`config.mk`:
```
export PLATFORM = ihp-sg13g2
export DESIGN_NAME = button_debounce_top
export DESIGN_NICKNAME = d
export VERILOG_FILES = /design/src/rtl/button_debounce_top.sv
export SDC_FILE = /design/constraint.sdc
export NUM_CORES = 1
export LEC_CHECK = 0
export ABC_CLOCK_PERIOD_IN_PS = 1200
export BUFFER_PORTS_ARGS = -buffer_cell sg13g2_buf_2
export CAP_MARGIN = 10
export CORE_AREA = 18 18 87 90
export CTS_BUF_LIST = sg13g2_buf_4
export DETAILED_ROUTE_END_ITERATION = 10
export DIE_AREA = 0 0 105 108
export PLACE_DENSITY = 0.76
export SYNTH_ARGS = -nofsm -noshare
export SYNTH_HDL_FRONTEND = slang
export SYNTH_SLANG_ARGS = --single-unit
```
`constraint.sdc`:
```
create_clock -name clk -period 1.2 [get_ports clk]
set_clock_uncertainty 0.1 [all_clocks]
set_input_delay 0.12 -clock clk [delete_from_list [all_inputs] [get_ports clk]]
set_output_delay 0.12 -clock clk [all_outputs]
set_load 0.05 [all_outputs]
```
`src/rtl/button_debounce_top.sv`:
```
// button_debounce_top: debounces one mechanical push-button.
// It produces a clean level, a one-clock press pulse and an 8-bit press count.
// Optional build macro: BUTTON_ACTIVE_LOW_EN. When it is defined the button is
// treated as pressed when low, and the synchroniser flops reset to 1.
module button_debounce_top #(
    parameter int  DEBOUNCE_CYCLES = 50000,
    localparam int CNT_W           = $clog2(DEBOUNCE_CYCLES)
) (
    input  logic       clk,
    input  logic       rst,
    input  logic       b_in,
    output logic       b_out_level,
    output logic       b_out_pulse,
    output logic [7:0] leds
);

    // Terminal count: the level flips on the edge where the counter holds this value
    localparam logic [CNT_W-1:0] CNT_LAST = CNT_W'(DEBOUNCE_CYCLES - 1);

`ifdef BUTTON_ACTIVE_LOW_EN
    // The flops carry the raw pin, so reset them to the pin's idle (released) level
    localparam logic SYNC_RST = 1'b1;
`else
    localparam logic SYNC_RST = 1'b0;
`endif

    logic             b_s1;
    logic             b_s2;
    logic             pressed;
    logic [CNT_W-1:0] cnt_reg;
    logic             level_reg;
    logic             pulse_reg;
    logic [7:0]       leds_reg;

    // Two-flop synchroniser; nothing else ever samples b_in
    always_ff @(posedge clk or posedge rst) begin
        if (rst) begin
            b_s1 <= SYNC_RST;
            b_s2 <= SYNC_RST;
        end else begin
            b_s1 <= b_in;
            b_s2 <= b_s1;
        end
    end

`ifdef BUTTON_ACTIVE_LOW_EN
    assign pressed = ~b_s2;
`else
    assign pressed = b_s2;
`endif

    // Debounce counter, debounced level, press pulse and press counter
    always_ff @(posedge clk or posedge rst) begin
        if (rst) begin
            cnt_reg   <= '0;
            level_reg <= 1'b0;
            pulse_reg <= 1'b0;
            leds_reg  <= 8'h00;
        end else begin
            pulse_reg <= 1'b0;
            if (pressed == level_reg) begin
                // Any return to the current level restarts the qualification window
                cnt_reg <= '0;
            end else if (cnt_reg == CNT_LAST) begin
                level_reg <= pressed;
                cnt_reg   <= '0;
                if (pressed) begin
                    // Pulse and count only on a press, never on a release
                    pulse_reg <= 1'b1;
                    leds_reg  <= leds_reg + 8'd1;
                end
            end else begin
                cnt_reg <= cnt_reg + 1'b1;
            end
        end
    end

    assign b_out_level = level_reg;
    assign b_out_pulse = pulse_reg;
    assign leds        = leds_reg;

endmodule

```
==> key figures, run 1 <==
Status
  • Run status: completed

Worst hold path
  • Hold path cells: 0
  • HP Class: reg2reg
  • Worst Hold Launch: b_s1
  • Hold EP: b_s2

Setup path
  • Endpoint class of the critical path: register
  • CP top delay family: simple AND/OR/NAND/NOR gates
  • Critical path arrival: 1.15 ns
  • Crit Path Max Fanout: 8
  • Worst flop-to-flop path endpoint: leds[2]
  • Cell chain of the critical path: nand4_1 -> or4_1 -> buf_4 -> nor4_2 -> xor2_1
  • CP required: around 1.2 ns
  • FF-to-FF path depth: 5
  • Slowest CP cell: or4_1
  • Worst setup SP type: register
  • Critical Path Max Stage Delay: ~0.23 ns
  • CP Buf/Inv Count: 1
  • Reg-to-reg critical path startpoint: cnt_reg[0]
  • Critical path class: reg2reg
  • FF-to-FF setup slack: ~0.019 ns

Clock tree
  • CTS tree: built
  • Clock slew at reported path FFs: roughly 0.050 ns
  • Number of clock sinks: 28
  • Worst-skew pair later-pin latency: around 0.20 ns
  • Root Buffer: buf_4
  • H-tree levels: 2
  • CTS Buffer Depth: 2
  • Clock buffer count from CTS: 5

Place
  • # port buffers: 12
  • Gpl congestion: ~0.45
  • DP Area: between 2000 and 3000 µm²
  • Hpwl dp: between 2000 and 3000 µm

Synthesis
  • Ys flop type: dfrbpq_1
  • Mapped Cells: around 120
  • Mux contribution to synthesized area: less than 1%
  • Post-synth top area share: 56.6%
  • Compound-Gate Fraction of Synth Area: 0%
  • Largest family of logic cells by synthesized area: simple AND/OR/NAND/NOR gates
  • Post-synthesis xor/xnor area fraction: 14.4%
  • Sequential-to-total area share from yosys stat: 56.6%
  • Post-synth top cells: dfrbpq_1 (28), xnor2_1 (16), nor2_1 (13), nor3_1 (12)
  • Simple-Gate Fraction of Synth Area: between 20% and 30%
  • Count of cell types in the netlist: 20
  • Syn Nets: between 100 and 150
  • Mapped Area: roughly 2400 µm²
  • Top-count cell post-synth: dfrbpq_1
  • Yosys top cell by area: dfrbpq_1
  • Yosys reg bits: 28
  • Top cells by area, synth: dfrbpq_1 (57%), xnor2_1 (9.6%), nor4_2 (5.4%)
  • Syn_area_per_cell: approximately 20 µm²
  • Synth warnings: 1

Timing
  • Fin crit period: 1.18 ns
  • RSZ-0062 raised after global routing: yes
  • Fmax: approximately 0.85 GHz
  • Hold WS: approximately 0.098 ns
  • Max-fanout violation count: 0
  • Fin. Hold Viols: 0
  • Final slew viol count: 0
  • Slew @ Worst Pin: 0.289 ns
  • # setup viols final: 0
  • Slew HR: roughly nine tenths
  • Final Cycle Share: a little over nine tenths

Global route
  • Global-route wire length before repair: approximately 5900 µm
  • Initial antenna violation count: 0
  • Overflow after GRT: 0
  • Largest net degree at the start of global routing: 9
  • Number of global-route vias before repair: around 960
  • Gr usage total: 4.72%

Drt
  • Final wirelength: around 3500 µm
  • Vias per cell: slightly below 6
  • Drt drc: 0
  • DR WL/cell: between 20 and 25 µm
  • 1st-iter DRT viols: 37
  • DR vias: between 900 and 1000
  • First-pass DRT Iterations: 4
  • Detail Route Antenna Nets: 0

Cells and area
  • Area grow syn2layout: 16.6%
  • Max FFs per register: 16
  • Core Util, Final: between 60% and 70%
  • Layout Cell Area excl Fill: between 2000 and 3000 µm²
  • Antenna cells: 0
  • Fraction of layout cells with a size suffix above 1: 19.6%
  • Final #Nets: 165

Power and ir drop
  • Leak: 125 nW
  • Power Density: between 500 and 600 nW/µm²
  • Max rail drop VDD: around 5.0 mV
  • Design Power: roughly 1.7 mW

Floorplanning
  • I/O pin count: 13
  • Die height: 108 µm
  • Well-tap cell count: 0
  • DIE AREA: approximately 11000 µm²
  • Initial Util: 51.9%
  • Core Area: around 4700 µm²
  • Die W: roughly 110 µm
  • FP Rows: 18

Flow run
  • Max-Cap Viols: 0
[cell usage in the layout, fill, tap and decap left out, types with 2 or more instances in the layout]
cell type and count:
nand2b_1 2, nor4_2 8, buf_1 19, dfrbpq_2 2, nand3_1 5, buf_4 7, nand2_1 5, nor4_1 2
dfrbpq_1 26, xor2_1 8, or4_1 2, inv_1 11, buf_2 13, xnor2_1 16, nand4_1 4, nor3_1 12
nor2_1 13, or2_1 2
[worst register-to-register path: stages, from the launching register on]
cell	delay [ns]
dfrbpq_1	0.19
nand4_1	0.13
or4_1	0.23
buf_4	0.12
nor4_2	0.15
xor2_1	0.13
[cells by family (layout without fill, tap and decap cells)]
| group | after synthesis | count (layout) |
|---|---|---|
| mux | 1 | 1 |
| flops | 28 | 28 |
| buf+inv | 12 | 52 |
| xor+xnor | 24 | 24 |
| simple gates | 58 | 58 |
[report_power, final]
group	switching, mW	internal [mW]
clock	0.194	0.162
combinational	0.0250	0.0132
sequential	0.00316	1.27
total	0.222	1.44
[what timing repair did]
action	CTS	global route
gates resized for setup	1	4
pin swaps	1	10
setup buffers	0	3
endpoints found under the hold margin	1	0
hold buffers	1	0
setup endpoints to repair	2	12
[how the worst max path moves through the flow]
stage                           from  cells past startpoint     endpoint
after floorplan           cnt_reg[1]                      5  b_out_level
after global placement    cnt_reg[3]                      6  cnt_reg[13]
after detailed placement  cnt_reg[3]                      6  cnt_reg[13]
after CTS                 cnt_reg[3]                      6  cnt_reg[11]
after global routing      cnt_reg[0]                      5      leds[2]
final                     cnt_reg[0]                      5      leds[2]
[layout make-up]
type | count | area [µm²]
inverters | 8 | 43.5
fillers | 254 | 1840
clock inverters | 3 | 16.3
repair buffers | 36 | 325
clock buffers | 5 | 72.6
flip-flops and latches | 28 | 1380
multi-input cells | 83 | 994
[through the flow]
step	TNS, ns	worst slack, ns	cells
6_report	0	0.0188	163
4_1_cts	0	0.0115	160
3_3_place_gp	0	0.0271	151
3_5_place_dp	0	0.00846	151
2_1_floorplan	0	0.00742	123
5_1_grt	-0.265	-0.0464	163
[per-layer routing]
metal	GRT usage [%]	up-vias	wire length [µm]
Metal5	0	-	0
Metal4	0.0822	0	68
Metal3	6.87	17	1380
Metal2	12.5	418	2040
Metal1	-	518	-
Note: power is estimated with default switching activity, not from simulation.
==> inputs of run 2 (changes only) <==
Settings changed: CELL_PAD_IN_SITES_DETAIL_PLACEMENT set to 0, CELL_PAD_IN_SITES_GLOBAL_PLACEMENT set to 2, CORE_AREA 18 18 87 90 to 18 18 99 102, DIE_AREA 0 0 105 108 to 0 0 117 120, PLACE_DENSITY 0.76 to not set, PLACE_DENSITY_LB_ADDON set to 0.1.
==> key figures, run 2 (synthesized netlist as in run 1, its figures left out) <==
Timing
  • Fin crit period: 1.17 ns (was 1.18 ns)
  • Max-fanout violation count: 0 (unchanged)
  • Fin. Hold Viols: 0 (unchanged)
  • Slew @ Worst Pin: 0.239 ns (was 0.289 ns)
  • Slew HR: 90.5% (was 88.5%)
  • Final slew viol count: 0 (unchanged)
  • # setup viols final: 0 (unchanged)
  • Final Cycle Share: 97.3% (was 98.4%)
  • Hold WS: 0.101 ns (was 0.0979 ns)
  • Final worst slack: 0.0323 ns (was 0.0188 ns)
  • Fmax: 0.856 GHz (was 0.847 GHz)
  • RSZ-0062 raised after global routing: yes (unchanged)

Setup path
  • FF-to-FF path depth: 5 (unchanged)
  • CP Buf/Inv Count: 1 (unchanged)
  • CP required: 1.17 ns (about the same)
  • Cell chain of the critical path: nand2_2 -> or4_1 -> buf_4 -> nor4_2 -> xor2_1 (was nand4_1 -> or4_1 -> buf_4 -> nor4_2 -> xor2_1)
  • FF-to-FF setup slack: 0.03 ns (was 0.02 ns)
  • CP top delay family: simple AND/OR/NAND/NOR gates (unchanged)
  • Worst flop-to-flop path endpoint: leds[4] (was leds[2])
  • Worst setup SP type: register (unchanged)
  • Slowest CP cell: dfrbpq_1 (was or4_1)
  • Critical path arrival: 1.13 ns (was 1.15 ns)
  • Crit Path Max Fanout: 7 (was 8)
  • Reg-to-reg critical path startpoint: cnt_reg[9] (was cnt_reg[0])
  • Critical Path Max Stage Delay: 0.22 ns (was 0.23 ns)
  • Endpoint class of the critical path: register (unchanged)
  • Critical path class: reg2reg (unchanged)

Power and ir drop
  • Power Density: 558 nW/µm² (was 589 nW/µm²)
  • Design Power: 1.68 mW (was 1.66 mW)
  • Leak: 224 nW (was 125 nW)
  • Max rail drop VDD: 11.6 mV (was 4.96 mV)

Clock tree
  • Worst-skew pair later-pin latency: 0.20 ns (about the same)
  • Clock slew at reported path FFs: 0.06 ns (was 0.05 ns)
  • Number of clock sinks: 28 (unchanged)
  • CTS tree: built (unchanged)
  • Root Buffer: buf_4 (unchanged)
  • Clock buffer count from CTS: 5 (unchanged)
  • H-tree levels: 2 (unchanged)
  • CTS Buffer Depth: 2 (unchanged)

Global route
  • Overflow after GRT: 0 (unchanged)
  • Global-route wire length before repair: 6440 µm (was 5900 µm)
  • Largest net degree at the start of global routing: 9 (unchanged)
  • Gr usage total: 4.19% (was 4.72%)
  • Number of global-route vias before repair: 1070 (was 964)
  • Initial antenna violation count: 0 (unchanged)

Cells and area
  • Commonest non-fill, non-tap cells in the layout: dfrbpq_1 (24), buf_1 (21), xnor2_1 (16), nor2_1 (13), buf_2 (13) (was dfrbpq_1 (26), buf_1 (19), xnor2_1 (16), nor2_1 (13), buf_2 (13))
  • Fraction of layout cells with a size suffix above 1: 29.8% (was 19.6%)
  • Antenna cells: 0 (unchanged)
  • Area grow syn2layout: 24.3% (was 16.6%)
  • Leading cell type in the layout, fill and taps excluded: dfrbpq_1 (unchanged)
  • Max FFs per register: 16 (unchanged)
  • Final #Nets: 170 (was 165)

Worst hold path
  • Worst Hold Launch: b_s1 (unchanged)
  • Hold path cells: 0 (unchanged)
  • Hold EP: b_s2 (unchanged)
  • HP Class: reg2reg (unchanged)

Drt
  • DR WL/cell: 23.4 µm (was 21.4 µm)
  • DR vias: 961 (was 953)
  • First-pass DRT Iterations: 3 (was 4)
  • 1st-iter DRT viols: 31 (was 37)
  • Drt drc: 0 (unchanged)
  • Detail Route Antenna Nets: 0 (unchanged)
  • Vias per cell: 5.72 (was 5.85)
  • Final wirelength: 3930 µm (was 3490 µm)

Floorplanning
  • Die W: 117 µm (was 105 µm)
  • FP Rows: 21 (was 18)
  • Core Area: 6400 µm² (was 4670 µm²)
  • I/O pin count: 13 (unchanged)
  • Die height: 120 µm (was 108 µm)
  • Well-tap cell count: 0 (unchanged)
  • Initial Util: 37.9% (was 51.9%)
  • DIE AREA: 14000 µm² (was 11300 µm²)

Flow run
  • Max-Cap Viols: 0 (unchanged)

Place
  • Gpl congestion: 0.470 (was 0.446)
  • # port buffers: 12 (unchanged)
  • DP Worst Slack: -0.00451 ns (was 0.00846 ns)
  • Hpwl dp: 2790 µm (was 2680 µm)

Status
  • Run status: completed (unchanged)
run 2: changes by cell type in the layout (fill, tap and decap cells not counted), sizes merged:
cell / previous run / this run
buf: 40 / 45
run 2: repair_timing:
item                                   4_1_cts  5_1_grt
hold buffers                                 1        0
setup endpoints to repair                    4       19
pin swaps                                    5       11
resized for setup                            1       26
cloned                                       0        0
setup buffers                                0        4
endpoints found under the hold margin        1        0
run 2: final cells by class:
class / instances / area (µm²)
Clock buffer: 5 / 72.6
Clock inverter: 3 / 16.3
Fill cell: 376 / 3390
Inverter: 8 / 43.5
Multi-Input combinational cell: 83 / 1090
Sequential cell: 28 / 1380
Timing Repair Buffer: 41 / 410
run 2: worst reg2reg max path, stage by stage, from the launching register on:
cell and delay, ns:
dfrbpq_1 0.22, nand2_2 0.09, or4_1 0.21, buf_4 0.11, nor4_2 0.15, xor2_1 0.15
run 2: power by group:
group | switching, mW | internal (mW) | total (mW)
clock network | 0.209 | 0.162 | 0.372
logic | 0.0262 | 0.0136 | 0.0398
registers | 0.00367 | 1.27 | 1.27
total | 0.239 | 1.44 | 1.68
run 2: how the worst max path moves through the flow:
stage	startpoint	end	slack (ns)	cells past startpoint
after floorplan	cnt_reg[1]	b_out_level	0.007	5
after global placement	cnt_reg[3]	leds[7]	0.05	5
after detailed placement	cnt_reg[3]	leds[4]	-0.005	5
after CTS	cnt_reg[8]	leds[4]	0.004	5
after global routing	cnt_reg[0]	leds[6]	-0.06	5
final	cnt_reg[9]	leds[4]	0.03	5
run 2: through the flow:
step           cells  TNS (ns)  util, %  instance area [µm²]
2_1_floorplan    123         0        -                 2430
3_3_place_gp     155         0     42.0                 2690
3_5_place_dp     155  -0.00451     42.0                 2690
4_1_cts          164         0     43.8                 2800
5_1_grt          168    -0.467     47.1                 3010
6_report         168         0     47.1                 3010
run 2: metal layers:
metal	vias up	track usage [%]	wire [µm]
Metal5	-	0	0
Metal4	0	0	17
Metal3	4	6.86	1710
Metal2	431	10.4	2200
Metal1	526	-	-
==> inputs of run 3 (changes only) <==
Settings changed: ABC_CLOCK_PERIOD_IN_PS 1200 to 1300, CORE_AREA 18 18 99 102 to 18 18 95 98, DIE_AREA 0 0 117 120 to 0 0 113 116.
Clock period 1.2 ns to 1.3 ns, I/O delays scaled along.
==> key figures, run 3 (synthesized netlist as in run 1, its figures left out) <==
Status
  • Run status: completed (unchanged)

Clock tree
  • Clock buffer count from CTS: 5 (unchanged)
  • Clock slew at reported path FFs: 0.05 ns (was 0.06 ns)
  • Root Buffer: buf_4 (unchanged)
  • Setup Buffers After CTS: 0 (unchanged)
  • Number of clock sinks: 28 (unchanged)
  • Worst-skew pair later-pin latency: 0.20 ns (about the same)
  • CTS tree: built (unchanged)
  • CTS Buffer Depth: 2 (unchanged)
  • H-tree levels: 2 (unchanged)

Setup path
  • Worst setup SP type: register (unchanged)
  • Worst flop-to-flop path endpoint: cnt_reg[11] (was leds[4])
  • FF-to-FF setup slack: 0.1 ns (was 0.03 ns)
  • Critical path arrival: 1.19 ns (was 1.13 ns)
  • FF-to-FF path depth: 6 (was 5)
  • Critical path class: reg2reg (unchanged)
  • CP required: 1.28 ns (was 1.17 ns)
  • Crit Path Max Fanout: 7 (unchanged)
  • Endpoint class of the critical path: register (unchanged)
  • Reg-to-reg critical path startpoint: cnt_reg[2] (was cnt_reg[9])

Timing
  • Slew @ Worst Pin: 0.268 ns (was 0.239 ns)
  • Final setup TNS: 0 ns (unchanged)
  • Fmax: 0.831 GHz (was 0.856 GHz)
  • Fin. Hold Viols: 0 (unchanged)
  • # setup viols final: 0 (unchanged)
  • Max-fanout violation count: 0 (unchanged)
  • Final Cycle Share: 92.6% (was 97.3%)
  • RSZ-0062 raised after global routing: no (was yes)
  • Slew HR: 89.3% (was 90.5%)
  • Final slew viol count: 0 (unchanged)
  • Fin crit period: 1.20 ns (was 1.17 ns)

Drt
  • Final wirelength: 3590 µm (was 3930 µm)
  • DR WL/cell: 23.4 µm (about the same)
  • Vias per cell: 6.03 (was 5.72)
  • 1st-iter DRT viols: 76 (was 31)
  • DR vias: 923 (was 961)
  • Detail Route Antenna Nets: 0 (unchanged)
  • First-pass DRT Iterations: 4 (was 3)
  • Drt drc: 0 (unchanged)

Floorplanning
  • Initial Util: 42.0% (was 37.9%)
  • DIE AREA: 13100 µm² (was 14000 µm²)
  • I/O pin count: 13 (unchanged)
  • Die height: 116 µm (was 120 µm)
  • Well-tap cell count: 0 (unchanged)
  • FP Rows: 20 (was 21)
  • Core Area: 5770 µm² (was 6400 µm²)
  • Die W: 113 µm (was 117 µm)

Cells and area
  • Final #Nets: 158 (was 170)
  • Leading cell type in the layout, fill and taps excluded: dfrbpq_1 (unchanged)
  • Commonest non-fill, non-tap cells in the layout: dfrbpq_1 (28), xnor2_1 (16), buf_2 (16), nor2_1 (13), nor3_1 (12) (was dfrbpq_1 (24), buf_1 (21), xnor2_1 (16), nor2_1 (13), buf_2 (13))
  • # fillers: 340 (was 376)
  • Area grow syn2layout: 12.9% (was 24.3%)
  • Fraction of layout cells with a size suffix above 1: 20.3% (was 29.8%)
  • Fin cells: 153 (was 168)
  • Max FFs per register: 16 (unchanged)
  • Antenna cells: 0 (unchanged)

Place
  • # port buffers: 12 (unchanged)
  • Hpwl dp: 2670 µm (was 2790 µm)
  • Gpl congestion: 0.436 (was 0.470)
  • Placed insts: 147 (was 155)

Global route
  • Number of global-route vias before repair: 964 (was 1070)
  • Overflow after GRT: 0 (unchanged)
  • Gr usage total: 4.21% (was 4.19%)
  • Initial antenna violation count: 0 (unchanged)
  • Largest net degree at the start of global routing: 9 (unchanged)
  • Global-route wire length before repair: 6050 µm (was 6440 µm)

Flow run
  • Max-Cap Viols: 0 (unchanged)

Worst hold path
  • Hold path cells: 0 (unchanged)
  • Worst Hold Launch: b_s1 (unchanged)
  • Hold EP: b_s2 (unchanged)
  • HP Class: reg2reg (unchanged)

Power and ir drop
  • Max rail drop VDD: 2.78 mV (was 11.6 mV)
  • Power Density: 556 nW/µm² (was 558 nW/µm²)
  • Leak: 200 nW (was 224 nW)
[run 3: cell types whose count changed in the layout (fill, tap and decap cells not counted), sizes merged]
cell,change
buf,-12
inv,-3
[run 3: what timing repair did]
item / in CTS / in global routing
gates resized for setup: 2 / 3
pin swaps: 0 / 2
hold buffers: 1 / 0
endpoints found under the setup margin: 1 / 17
hold endpoints to repair: 1 / 0
[run 3: cell type report]
class | count | area [µm²] | share of cell area, %
clock buffer | 5 | 72.6 | 2.65
sequential | 28 | 1370 | 50.1
multi-input combinational | 83 | 994 | 36.3
inverter | 8 | 43.5 | 1.59
timing repair buffer | 29 | 256 | 9.34
[run 3: per-layer routing]
layer   part of all wire [%]  routed length (µm)  track usage (%)
Metal2                    60                2150             11.4
Metal3                    39                1410             5.96
Metal4                  0.86                  31                0
Metal5                     0                   0                0
[run 3: how the worst max path moves through the flow]
stage                     from           to  cells past startpoint
finish              cnt_reg[2]  cnt_reg[11]                      6
global route        cnt_reg[2]   cnt_reg[9]                      6
CTS                 cnt_reg[2]      leds[6]                      5
detailed placement  cnt_reg[2]  cnt_reg[15]                      6
global placement    cnt_reg[2]  cnt_reg[15]                      6
floorplan              leds[0]      leds[6]                      4
[run 3: critical path, stage by stage, from the launching register on]
cell and delay, ns:
dfrbpq_1 0.22, nand4_1 0.14, buf_2 0.14, buf_2 0.12
nor4_1 0.18, xnor2_1 0.14, nor2_1 0.05
[run 3: metrics by stage]
step                      area (µm²)  setup slack [ns]  utilization, %  total power [mW]  hold WS, ns
after floorplan                 2420            0.0827               -              1.21       0.0622
after global placement          2620            0.0482            45.4              1.22       0.0859
after detailed placement        2620           0.00636            45.4              1.22       0.0877
after CTS                       2720           0.00680            47.1              1.54        0.101
after global routing            2740           0.00756            47.5              1.57        0.103
final                           2740            0.0961            47.5              1.52       0.0993
[run 3: where the power goes]
part	total, mW	switching, mW	internal (mW)
logic	0.0335	0.0220	0.0116
registers	1.17	0.00385	1.17
clock network	0.315	0.173	0.142
total	1.52	0.199	1.32
